**src/rtl/expr_ctrl_pkg.sv**
```systemverilog
// Shared types for the expression-recognizer share controller: FSM states, requester count,
// and the ASCII codes of the expression alphabet.
package expr_ctrl_pkg;

   localparam int NUM_REQ = 2;

   typedef enum logic [2:0] {
      ST_IDLE   = 3'd0,
      ST_CLEAR  = 3'd1,
      ST_STREAM = 3'd2,
      ST_WAIT   = 3'd3,
      ST_REPORT = 3'd4
   } state_t;

   localparam logic [7:0] ASC_0    = 8'd48;
   localparam logic [7:0] ASC_9    = 8'd57;
   localparam logic [7:0] ASC_PLUS = 8'd43;
   localparam logic [7:0] ASC_STAR = 8'd42;

endpackage

```
**src/rtl/rr_arb2.sv**
```systemverilog
// Two-way round-robin grant, purely combinational: a lone request wins outright,
// a tie goes to the requester named by ptr_i.
module rr_arb2 (
   input  logic [1:0] req_i,
   input  logic       ptr_i,
   output logic       gnt_o,
   output logic       any_o
);

   always_comb begin
      any_o = |req_i;
      unique case (req_i)
         2'b10:   gnt_o = 1'b1;
         2'b11:   gnt_o = ptr_i;
         default: gnt_o = 1'b0;
      endcase
   end

endmodule

```
**src/rtl/expr_share_ctrl.sv**
```systemverilog
// Shares one recognizer between two char streams: arbitrate, clear, stream one string, report.
// Result pulses 2 cycles after the last char; the ungranted requester sees req_ready low.
module expr_share_ctrl
   import expr_ctrl_pkg::*;
#(
   parameter int MAX_LEN = 16,
   parameter int LEN_W   = 5
) (
   input  logic                 clk,
   input  logic                 clr,
   input  logic [NUM_REQ-1:0]   req_valid,
   input  logic [8*NUM_REQ-1:0] req_char,
   input  logic [NUM_REQ-1:0]   req_last,
   output logic [NUM_REQ-1:0]   req_ready,
   output logic                 fsm_clr,
   output logic [7:0]           fsm_in,
   input  logic                 fsm_out,
   output logic                 res_valid,
   output logic                 res_id,
   output logic                 res_match,
   output logic                 res_err,
   output logic [LEN_W-1:0]     res_len,
   output logic                 busy
);

   localparam logic [LEN_W-1:0] LEN_MAX = LEN_W'(MAX_LEN);

   state_t             state_q, state_d;
   logic               gnt_q, gnt_d;
   logic               rr_q, rr_d;
   logic [LEN_W-1:0]   cnt_q, cnt_d, cnt_inc;
   logic               res_vld_q, res_vld_d;
   logic               res_id_q, res_id_d;
   logic               res_match_q, res_match_d;
   logic               res_err_q, res_err_d;
   logic [LEN_W-1:0]   res_len_q, res_len_d;
   logic [NUM_REQ-1:0] ready_q;
   logic               fsm_clr_q;
   logic               busy_q;

   logic               arb_gnt, arb_any;
   logic               vld_g, last_g;
   logic [7:0]         char_g;

   rr_arb2 u_arb (
      .req_i (req_valid),
      .ptr_i (rr_q),
      .gnt_o (arb_gnt),
      .any_o (arb_any)
   );

   assign vld_g   = req_valid[gnt_q];
   assign last_g  = req_last[gnt_q];
   assign char_g  = gnt_q ? req_char[15:8] : req_char[7:0];
   assign cnt_inc = (cnt_q == LEN_MAX) ? cnt_q : cnt_q + LEN_W'(1);

   always_comb begin
      state_d     = state_q;
      gnt_d       = gnt_q;
      rr_d        = rr_q;
      cnt_d       = cnt_q;
      res_vld_d   = 1'b0;
      res_id_d    = res_id_q;
      res_match_d = res_match_q;
      res_err_d   = res_err_q;
      res_len_d   = res_len_q;
      unique case (state_q)
         ST_IDLE: begin
            if (arb_any) begin
               gnt_d   = arb_gnt;
               cnt_d   = '0;
               state_d = ST_CLEAR;
            end
         end
         ST_CLEAR: state_d = ST_STREAM;
         ST_STREAM: begin
            if (vld_g) begin
               cnt_d = cnt_inc;
               if (last_g) begin
                  state_d = ST_WAIT;
               end else if (cnt_inc == LEN_MAX) begin
                  state_d     = ST_REPORT;
                  res_vld_d   = 1'b1;
                  res_id_d    = gnt_q;
                  res_len_d   = cnt_inc;
                  res_err_d   = 1'b1;
                  res_match_d = 1'b0;
               end
            end else begin
               // Requester broke a contiguous stream: abort without consuming a char.
               state_d     = ST_REPORT;
               res_vld_d   = 1'b1;
               res_id_d    = gnt_q;
               res_len_d   = cnt_q;
               res_err_d   = 1'b1;
               res_match_d = 1'b0;
            end
         end
         ST_WAIT: begin
            state_d     = ST_REPORT;
            res_vld_d   = 1'b1;
            res_id_d    = gnt_q;
            res_len_d   = cnt_q;
            res_err_d   = 1'b0;
            res_match_d = fsm_out;
         end
         ST_REPORT: begin
            rr_d    = ~gnt_q;
            state_d = ST_IDLE;
         end
         default: state_d = ST_IDLE;
      endcase
   end

   always_ff @(posedge clk) begin
      if (!clr) begin
         state_q     <= ST_IDLE;
         gnt_q       <= 1'b0;
         rr_q        <= 1'b0;
         cnt_q       <= '0;
         res_vld_q   <= 1'b0;
         res_id_q    <= 1'b0;
         res_match_q <= 1'b0;
         res_err_q   <= 1'b0;
         res_len_q   <= '0;
         ready_q     <= '0;
         fsm_clr_q   <= 1'b1;
         busy_q      <= 1'b0;
      end else begin
         state_q     <= state_d;
         gnt_q       <= gnt_d;
         rr_q        <= rr_d;
         cnt_q       <= cnt_d;
         res_vld_q   <= res_vld_d;
         res_id_q    <= res_id_d;
         res_match_q <= res_match_d;
         res_err_q   <= res_err_d;
         res_len_q   <= res_len_d;
         // Outputs follow the state being entered so they are clean registers.
         ready_q     <= (state_d == ST_STREAM) ? {gnt_d, ~gnt_d} : '0;
         fsm_clr_q   <= (state_d != ST_STREAM) && (state_d != ST_WAIT);
         busy_q      <= (state_d != ST_IDLE);
      end
   end

   assign req_ready = ready_q;
   assign fsm_clr   = fsm_clr_q;
   assign fsm_in    = (state_q == ST_STREAM) ? char_g : 8'h00;
   assign busy      = busy_q;
   assign res_valid = res_vld_q;
   assign res_id    = res_id_q;
   assign res_match = res_match_q;
   assign res_err   = res_err_q;
   assign res_len   = res_len_q;

endmodule

```
**config.mk**
```make
export PLATFORM = ihp-sg13g2
export DESIGN_NAME = expr_share_ctrl
export DESIGN_NICKNAME = d
export VERILOG_FILES = /design/src/rtl/expr_ctrl_pkg.sv /design/src/rtl/rr_arb2.sv /design/src/rtl/expr_share_ctrl.sv
export SDC_FILE = /design/constraint.sdc
export NUM_CORES = 1
export LEC_CHECK = 0
export BUFFER_PORTS_ARGS = -buffer_cell sg13g2_buf_4
export CORE_MARGIN = 20
export CORE_UTILIZATION = 40
export DETAILED_ROUTE_END_ITERATION = 16
export GPL_ROUTABILITY_DRIVEN = 0
export MAX_ROUTING_LAYER = Metal4
export PLACE_DENSITY_LB_ADDON = 0.08
export SLEW_MARGIN = 30
export SYNTH_ARGS = -nofsm -noshare
export SYNTH_HDL_FRONTEND = slang
export SYNTH_HIERARCHICAL = 1
export SYNTH_SLANG_ARGS = --single-unit
```
**constraint.sdc**
```tcl
create_clock -name clk -period 2 [get_ports clk]
set_clock_uncertainty 0.1 [all_clocks]
set_input_delay 0.2 -clock clk [delete_from_list [all_inputs] [get_ports clk]]
set_output_delay 0.2 -clock clk [all_outputs]
set_load 0.01 [all_outputs]
```
==> results.py, run 1 <==
metrics = {
    "floorplanning": {
        "pin_count": 44,
        "start_util_pct": 43.16,
        "core_area_mm2": 0.005481,
        "dieWidth_um": 116.9,
        "die-area_mm2": 0.01367,
        "taps": 0,
        "die_h_um": 116.9,
        "rows": 19,
    },
    "worst_hold_path": {
        "hold_path_class": "input pin to register",
        "hold_end": "rr_q",
        "holdPathStages": 2,
        "hold_start": "clr",
    },
    "synthesis": {
        "synth_cells": 153,
        "synth_xor_area_share_pct": 1.227,
        "yosysSeqAreaShare_pct": 47.62,
        "yosys.area.top_type": "dfrbpq_1",
        "synth.avg_cell_area_um2": 15.46,
        "yosys_warnings": 4,
        "synth.mux.area_fraction_pct": 4.678,
        "netlist.area_leader.share_pct": 47.62,
        "ys_ff_latch": 23,
        "netlist_area_mm2": 0.002366,
        "synthSimpleGateAreaFrac_pct": 29.45,
        "synth-compound-area-share_pct": 11.73,
        "synth_cell_type_count": 30,
        "synth_area_leaders": "dfrbpq_1 (48%), a21oi_1 (6.9%), nor2_1 (5.8%)",
        "synth_comb_area_leader": "simple AND/OR/NAND/NOR gates",
    },
    "worst_setup_path": {
        "critPathArrivalTime_ns": 1.40,
        "cpMaxStageDelayCell": "nand3_1",
        "path_max_fanout": 8,
        "r2r_slack_ns": 0.58,
        "worstSetupPathType": "register to register",
        "critPathRequiredTime_ns": 1.97,
        "critPathCaptureType": "register",
        "startpoint_type": "register",
        "path_delay_family": "simple AND/OR/NAND/NOR gates",
        "reg2regPathDepth": 6,
        "crit_chain": "nor2b_1 > nand3_1 > buf_1 > and2_1 > o21ai_1 > a21oi_1",
        "critPathMaxStageDelay_ns": 0.27,
        "r2r-end": "cnt_q[3]",
        "cp.buffers_inverters": 1,
        "r2r_start": "state_q[1]",
    },
    "route": {
        "drtPass1Iterations": 4,
        "metal4_length_um": 145,
        "via_count": 1208,
        "wire_per_inst_um": 22.11,
        "ant_nets": 0,
        "first_iter_violations": 80,
        "metal2_length_um": 2874,
        "wl_metal3_um": 1911,
        "drt-total-wl_um": 4931,
        "post-route-drc-count": 0,
        "avgViaCountPerCell": 5.417,
    },
    "flow_run": {
        "cap_violations": 0,
    },
    "timing": {
        "post-route-period-util_pct": 71.12,
        "hold_ws_ns": 0.07493,
        "worst_pin_slew_ns": 0.2602,
        "drv_fanout": 0,
        "fin_setup_tns_ns": 0,
        "slew_headroom_pct": 89.62,
        "drv_slew": 0,
        "finalCriticalPeriod_ns": 1.422,
        "setup-violations-final": 0,
        "rsz0062_at_grt": "no",
        "max_freq_ghz": 0.7030,
        "finalHoldViolCount": 0,
    },
    "clocking": {
        "postCtsSetupBuffers": 0,
        "clockBufferDepth": 2,
        "clkLatencyLatePin_ns": 0.19,
        "cts.sinks": 23,
        "holdBufCountCts": 0,
        "cts_tree": "built",
        "cts-htree-levels": 2,
        "cts_root_buffer": "buf_4",
        "clk_pin_slew_worst_paths_ns": 0.05,
        "cts_resized": 0,
        "numCtsBuffers": 5,
    },
    "place": {
        "numPortBuffers": 43,
        "post_dp_cell_area_mm2": 0.003103,
        "place_hpwl_um": 4065,
    },
    "grt": {
        "antenna_found_initial": 0,
        "grt_pass1_vias": 1214,
        "gr-total-overflow": 0,
        "grtUsageTotal_pct": 7.370,
        "grt_max_degree": 9,
        "grt_first_pass_wirelength_um": 7956,
    },
    "power_and_ir_drop": {
        "p_leak_nw": 160.6,
        "p_per_area_mw_per_mm2": 305.8,
        "ir_drop_v": 0.002963,
    },
    "final_layout": {
        "fin_area_mm2": 0.003181,
        "nets": 247,
        "area_growth_syn_to_layout_pct": 34.43,
        "diodes": 0,
        "drive_gt1_share_pct": 23.77,
    },
    "status": {
        "status": "finished clean",
    },
}
[registers in the layout (all words and copies together) (netlist names)]
signal,flops
busy,1
cnt_q,5
fsm_clr,1
gnt_q,1
req_ready,2
res_err,1
res_id,1
res_len,5
res_match,1
res_valid,1
rr_q,1
state_q,3
[how the worst max path moves through the flow]
stage / slack (ns) / cells past startpoint / startpoint / end
2_1_floorplan: 0.87 / 5 / cnt_q[2] / res_id
3_3_place_gp: 0.65 / 6 / state_q[1] / cnt_q[3]
3_5_place_dp: 0.59 / 6 / state_q[1] / cnt_q[3]
4_1_cts: 0.57 / 6 / state_q[1] / cnt_q[3]
5_1_grt: 0.43 / 6 / state_q[1] / cnt_q[3]
6_report: 0.58 / 6 / state_q[1] / cnt_q[3]
[worst register-to-register path, delay by kind of cell (launching register included)]
kind,cells,stage delay (ns)
AO/OA/AOI/OAI,2,0.21
flip-flops,1,0.24
buffers and inverters,1,0.19
AND/OR/NAND/NOR,3,0.57
[through the flow]
step | setup slack, ns | utilization (%) | instances | power [mW]
3_5_place_dp | 0.5879 | 56.60 | 217 | 0.7873
4_1_cts | 0.5703 | 58.03 | 223 | 0.9785
5_1_grt | 0.4329 | 58.03 | 223 | 1.011
2_1_floorplan | 0.8701 | - | 175 | 0.7276
3_3_place_gp | 0.6452 | 56.60 | 217 | 0.7833
6_report | 0.5775 | 58.03 | 223 | 0.9727
[per-layer routing]
layer   part of all wire [%]  GRT usage (%)
Metal2                    58          14.94
Metal3                    39          7.219
Metal4                   2.9              0
Metal5                     0              -
[cell usage after synthesis]
master,number
or2_1,1
nor2_1,19
dfrbpq_1,23
and3_1,1
nor2b_1,3
buf_4,1
nand3b_1,3
nand2b_1,5
mux2_1,5
inv_1,5
a21o_1,1
buf_8,2
a21oi_1,18
xor2_1,1
a22oi_1,1
or2_2,1
nand2_2,1
tiehi,1
nor3_1,8
nand2_1,13
nor4_2,1
or3_1,1
xnor2_1,1
and2_1,14
nand3_1,6
nand4_1,1
nor2_2,1
o21ai_1,10
buf_1,4
mux2_2,1
[cells by family (layout without fill, tap and decap cells)]
logic type,after synthesis,count (layout)
mux,6,6
compound gates,30,30
flops,23,23
buf+inv,12,60
xor+xnor,2,2
other cells,1,23
simple gates,79,79
[cell type report]
cell class                 count  area (µm²)
tie                           23       166.9
multi-input combinational    117        1114
inverter                       5       27.22
fill                         317        2301
clock inverter                 1       5.443
sequential                    23        1127
timing repair buffer          49       667.7
clock buffer                   5       72.58
[placed cells by master, fill, tap and decap left out, types with 3 or more instances in the layout]
| cell | instances |
|---|---|
| a21oi_1 | 18 |
| and2_1 | 14 |
| buf_1 | 6 |
| buf_4 | 48 |
| dfrbpq_1 | 23 |
| inv_1 | 6 |
| mux2_1 | 5 |
| nand2_1 | 13 |
| nand2b_1 | 5 |
| nand3_1 | 6 |
| nand3b_1 | 3 |
| nor2_1 | 19 |
| nor2b_1 | 3 |
| nor3_1 | 8 |
| o21ai_1 | 10 |
| tiehi | 23 |
[where the power goes]
part | total [mW] | switching (mW) | internal [mW]
combinational | 0.130 | 0.0629 | 0.0670
sequential | 0.650 | 0.00991 | 0.640
clock | 0.193 | 0.0990 | 0.0936
No activity file was read; power rests on OpenSTA's default activity.
==> run 2, diff against run 1 <==
==> constraint.sdc (replaced) <==
create_clock -name clk -period 1.3 [get_ports clk]
set_clock_uncertainty 0.1 [all_clocks]
set_input_delay 0.13 -clock clk [delete_from_list [all_inputs] [get_ports clk]]
set_output_delay 0.13 -clock clk [all_outputs]
set_load 0.01 [all_outputs]
==> results.py, run 2 (synthesis results as in run 1) <==
metrics = {
    "grt": {
        "grt_first_pass_wirelength_um": 7603,
        "grtUsageTotal_pct": 6.832,
        "grt_max_degree": 9,
        "gr-total-overflow": 0,
        "grt_pass1_vias": 1268,
        "antenna_found_initial": 0,
    },
    "place": {
        "place_hpwl_um": 4060,
        "post_dp_cell_area_mm2": 0.003155,
        "numPortBuffers": 43,
        "pre_cts_ws_ns": 0.06664,
    },
    "worst_setup_path": {
        "critPathRequiredTime_ns": 1.27,
        "path_depth": 7,
        "crit_end": "cnt_q[0]",
        "r2r_start": "gnt_q",
        "crit_chain": "mux2_1 > nand3_1 > buf_2 > buf_1 > nor3_1 > a21oi_1 > nor2_1",
        "critPathArrivalTime_ns": 1.21,
        "critPathMaxStageDelay_ns": 0.23,
        "r2r-end": "cnt_q[0]",
        "startpoint_type": "register",
        "cp.buffers_inverters": 2,
        "path_max_fanout": 6,
        "r2r_slack_ns": 0.05,
        "worstSetupPathType": "register to register",
        "cpMaxStageDelayCell": "dfrbpq_1",
        "reg2regPathDepth": 7,
        "critPathCaptureType": "register",
        "critPathLaunch": "gnt_q",
        "path_delay_family": "simple AND/OR/NAND/NOR gates",
    },
    "route": {
        "via_count": 1232,
        "wire_per_inst_um": 21.16,
        "post-route-drc-count": 0,
        "drt-total-wl_um": 4973,
        "ant_nets": 0,
        "metal4_length_um": 143,
        "metal2_length_um": 2848,
        "avgViaCountPerCell": 5.243,
        "first_iter_violations": 84,
        "drtPass1Iterations": 4,
        "wl_metal3_um": 1980,
    },
    "floorplanning": {
        "core_area_mm2": 0.005481,
        "dieWidth_um": 116.9,
        "die-area_mm2": 0.01367,
        "rows": 19,
        "die_h_um": 116.9,
        "taps": 0,
        "pin_count": 44,
        "start_util_pct": 43.16,
    },
    "clocking": {
        "cts_tree": "built",
        "numCtsBuffers": 5,
        "clockBufferDepth": 2,
        "cts.sinks": 23,
        "clk_pin_slew_worst_paths_ns": 0.04,
        "clkLatencyLatePin_ns": 0.19,
        "cts-htree-levels": 2,
        "cts_root_buffer": "buf_4",
    },
    "power_and_ir_drop": {
        "p_per_area_mw_per_mm2": 458.1,
        "p_leak_nw": 152.6,
        "ir_drop_v": 0.004794,
    },
    "worst_hold_path": {
        "hold_path_class": "input pin to register",
    },
    "timing": {
        "slew_headroom_pct": 92.50,
        "finalCriticalPeriod_ns": 1.246,
        "setup_slack_ns": 0.05397,
        "fin_setup_tns_ns": 0,
        "setup-violations-final": 0,
        "finalHoldViolCount": 0,
        "worst_pin_slew_ns": 0.1879,
        "drv_fanout": 0,
        "max_freq_ghz": 0.8025,
        "hold_ws_ns": 0.02260,
        "drv_slew": 0,
        "post-route-period-util_pct": 95.85,
    },
    "final_layout": {
        "finish.utilization_pct": 59.98,
        "final_cell_mix": "buf_4 (49), tiehi (23), dfrbpq_1 (22), a21oi_1 (18), nor2_1 (18)",
        "fin_area_mm2": 0.003288,
        "n_fill_cell": 321,
        "nets": 259,
        "final_common_cell": "buf_4",
        "diodes": 0,
        "area_growth_syn_to_layout_pct": 38.96,
        "drive_gt1_share_pct": 25.11,
    },
    "flow_run": {
        "cap_violations": 0,
    },
    "status": {
        "status": "finished clean",
    },
}
## run 2: power breakdown
part	internal (mW)	total (mW)	switching, mW
Sequential	0.986	1.00	0.0144
Clock	0.144	0.291	0.147
Combinational	0.113	0.215	0.102
## run 2: how the worst min path moves through the flow
stage          slack [ns]        from          to  cells after the start
6_report             0.02         clr  res_len[0]                      3
5_1_grt              0.02     fsm_out   res_match                      3
4_1_cts              0.01         clr  res_len[0]                      3
3_5_place_dp         0.19  res_len[2]  res_len[2]                      2
3_3_place_gp         0.19  res_len[0]  res_len[0]                      2
2_1_floorplan        0.15     fsm_out   res_match                      2
## run 2: metal layers
metal	vias up	part of all wire [%]	global-route usage (%)
Metal2	531	57	12.46
Metal4	0	2.9	0
Metal5	-	0	-
Metal1	674	-	-
Metal3	27	40	7.736
## run 2: through the flow
step,power (mW),std cells
5_1_grt,1.574,235
3_3_place_gp,1.209,224
2_1_floorplan,1.119,175
6_report,1.506,235
4_1_cts,1.513,230
3_5_place_dp,1.215,224
## run 2: layout make-up
cell class	instances	area, µm²	share of cell area [%]
clock buffer	5	72.58	2.208
clock inverter	1	5.443	0.1656
inverter	5	27.22	0.8278
multi-input combinational	117	1121	34.11
sequential	23	1129	34.33
tie	23	166.9	5.077
timing repair buffer	61	765.7	23.29
## run 2: worst reg2reg max path: stages, from the launching register on
cell and delay, ns:
dfrbpq_1 0.23, mux2_1 0.18, nand3_1 0.12, buf_2 0.13
buf_1 0.10, nor3_1 0.13, a21oi_1 0.07, nor2_1 0.06
## run 2: what timing repair did
item	CTS	global route
endpoints found under the setup margin	8	13
pin swaps	0	3
gates resized for setup	1	3
setup buffers	0	5
hold buffers	0	0
==> run 3, diff against run 2 <==
--- a/config.mk
+++ b/config.mk
@@ -7,7 +7,8 @@
 export LEC_CHECK = 0
 export BUFFER_PORTS_ARGS = -buffer_cell sg13g2_buf_4
 export CORE_MARGIN = 20
-export CORE_UTILIZATION = 40
+export CORE_UTILIZATION = 47
+export CTS_CLUSTER_SIZE = 6
 export DETAILED_ROUTE_END_ITERATION = 16
 export GPL_ROUTABILITY_DRIVEN = 0
 export MAX_ROUTING_LAYER = Metal4
==> results.py, run 3 (synthesis results as in run 1) <==
metrics = {
    "timing": {
        "hold_ws_ns": 0.02629,
        "finalCriticalPeriod_ns": 1.248,
        "finalHoldViolCount": 0,
        "max_freq_ghz": 0.8010,
        "setup-violations-final": 0,
        "worst_pin_slew_ns": 0.2964,
        "drv_fanout": 0,
        "drv_slew": 0,
        "post-route-period-util_pct": 96.03,
        "slew_headroom_pct": 88.18,
    },
    "worst_setup_path": {
        "r2r_slack_ns": 0.05,
        "critPathRequiredTime_ns": 1.25,
        "path_max_fanout": 6,
        "critPathArrivalTime_ns": 1.20,
        "crit_end": "res_len[4]",
        "r2r-end": "res_len[4]",
        "worst_path_most_repeated_cell": "buf_1",
        "critPathLaunch": "state_q[1]",
        "path_depth": 7,
        "startpoint_type": "register",
        "worstSetupPathType": "register to register",
        "r2r_start": "state_q[1]",
        "reg2regPathDepth": 7,
        "crit_chain": "nor2b_2 > nand3_1 > buf_1 > buf_1 > nor3_1 > a22oi_1 > o21ai_1",
        "path_delay_family": "simple AND/OR/NAND/NOR gates",
        "cp.buffers_inverters": 2,
        "critPathCaptureType": "register",
        "cpMaxStageDelayCell": "dfrbpq_1",
        "critPathMaxStageDelay_ns": 0.24,
    },
    "floorplanning": {
        "dieWidth_um": 111.0,
        "rows": 18,
        "die_h_um": 111.0,
        "taps": 0,
        "start_util_pct": 49.28,
        "die-area_mm2": 0.01231,
        "pin_count": 44,
        "core_area_mm2": 0.004801,
    },
    "grt": {
        "antenna_found_initial": 0,
        "grt_max_degree": 9,
        "grtUsageTotal_pct": 8.099,
        "gr-total-overflow": 0,
        "grt_first_pass_wirelength_um": 7768,
        "grt_pass1_vias": 1211,
    },
    "worst_hold_path": {
        "hold_path_class": "input pin to register",
    },
    "power_and_ir_drop": {
        "netSwitchingFraction_pct": 17.68,
        "combPwrFrac_pct": 13.9,
        "pwr-share-clk_pct": 19.6,
        "ir_drop_v": 0.003763,
        "p_seq_share_pct": 66.5,
        "p_int_mw": 1.238,
        "p_leak_nw": 113.3,
        "p_per_area_mw_per_mm2": 459.0,
        "p_sw_mw": 0.2659,
    },
    "final_layout": {
        "final_common_cell": "buf_4",
        "area_growth_syn_to_layout_pct": 38.50,
        "drive_gt1_share_pct": 25.64,
        "nets": 258,
        "diodes": 0,
        "finalNonFillerCells": 234,
        "final_cell_mix": "buf_4 (48), tiehi (23), dfrbpq_1 (22), nor2_1 (19), a21oi_1 (18)",
    },
    "clocking": {
        "clockBufferDepth": 2,
        "cts_root_buffer": "buf_4",
        "numCtsBuffers": 5,
        "cts_tree": "built",
        "cts.sinks": 23,
        "clk_pin_slew_worst_paths_ns": 0.05,
        "clkLatencyLatePin_ns": 0.19,
        "holdBufCountCts": 0,
        "cts-htree-levels": 2,
    },
    "place": {
        "dp.cells": 224,
        "numPortBuffers": 43,
        "place_hpwl_um": 4035,
    },
    "route": {
        "drtPass1Iterations": 4,
        "first_iter_violations": 98,
        "via_count": 1234,
        "wire_per_inst_um": 20.94,
        "post-route-drc-count": 0,
        "ant_nets": 0,
        "drt-total-wl_um": 4901,
        "avgViaCountPerCell": 5.274,
    },
    "flow_run": {
        "cap_violations": 0,
    },
    "status": {
        "status": "finished clean",
    },
}
run 3: repair_timing:
action,4_1_cts,5_1_grt
setup buffers,1,3
cloned,0,0
pin swaps,1,1
setup endpoints to repair,9,16
resized for setup,1,5
hold endpoints to repair,0,0
run 3: worst register-to-register path, delay by kind of cell, from the launching register on:
family | cells | stage delay [ns]
AO/OA/AOI/OAI | 2 | 0.17
buffers and inverters | 2 | 0.20
flip-flops | 1 | 0.24
AND/OR/NAND/NOR | 3 | 0.41
run 3: power groups by stage:
| stage | registers, mW | logic, mW | clock network [mW] |
|---|---|---|---|
| after floorplan | 1.01 | 0.110 | 0 |
| after CTS | 0.999 | 0.205 | 0.302 |
| after global placement | 1.01 | 0.196 | 0 |
| final | 1.00 | 0.209 | 0.295 |
| after detailed placement | 1.01 | 0.202 | 0 |
| after global routing | 1.00 | 0.229 | 0.325 |
run 3: per-stage QoR:
step                      power (mW)  instance area, µm²  util [%]  setup TNS (ns)  setup WS [ns]
final                          1.504                3277     68.25               0        0.05155
after detailed placement       1.213                3153     65.68               0       0.002818
after floorplan                1.119                2526         -               0         0.1701
after global routing           1.555                3277     68.25        -0.03306       -0.03306
after global placement         1.206                3153     65.68               0         0.1202
after CTS                      1.506                3242     67.54               0        0.01658
run 3: layer usage:
metal / global-route usage (%) / wire (µm) / vias to the layer above
Metal4: 0.2767 / 181 / 0
Metal5: - / 0 / -
Metal3: 7.654 / 1787 / 38
Metal2: 16.52 / 2931 / 523
Metal1: - / - / 673
run 3: final cells by class:
cell class / instances / area (µm²)
clock inverter: 1 / 5.443
multi-input combinational: 117 / 1121
timing repair buffer: 60 / 754.8
inverter: 5 / 27.22
fill: 254 / 1524
clock buffer: 5 / 72.58
tie: 23 / 166.9
sequential: 23 / 1129
run 3: worst min-delay path by stage:
stage	start	to	slack (ns)	cells past startpoint
floorplan	fsm_out	res_match	0.15	2
global placement	res_len[0]	res_len[0]	0.19	2
detailed placement	res_len[3]	res_len[3]	0.19	2
CTS	fsm_out	res_match	0.02	3
global route	fsm_out	res_match	0.01	3
finish	fsm_out	res_match	0.03	3
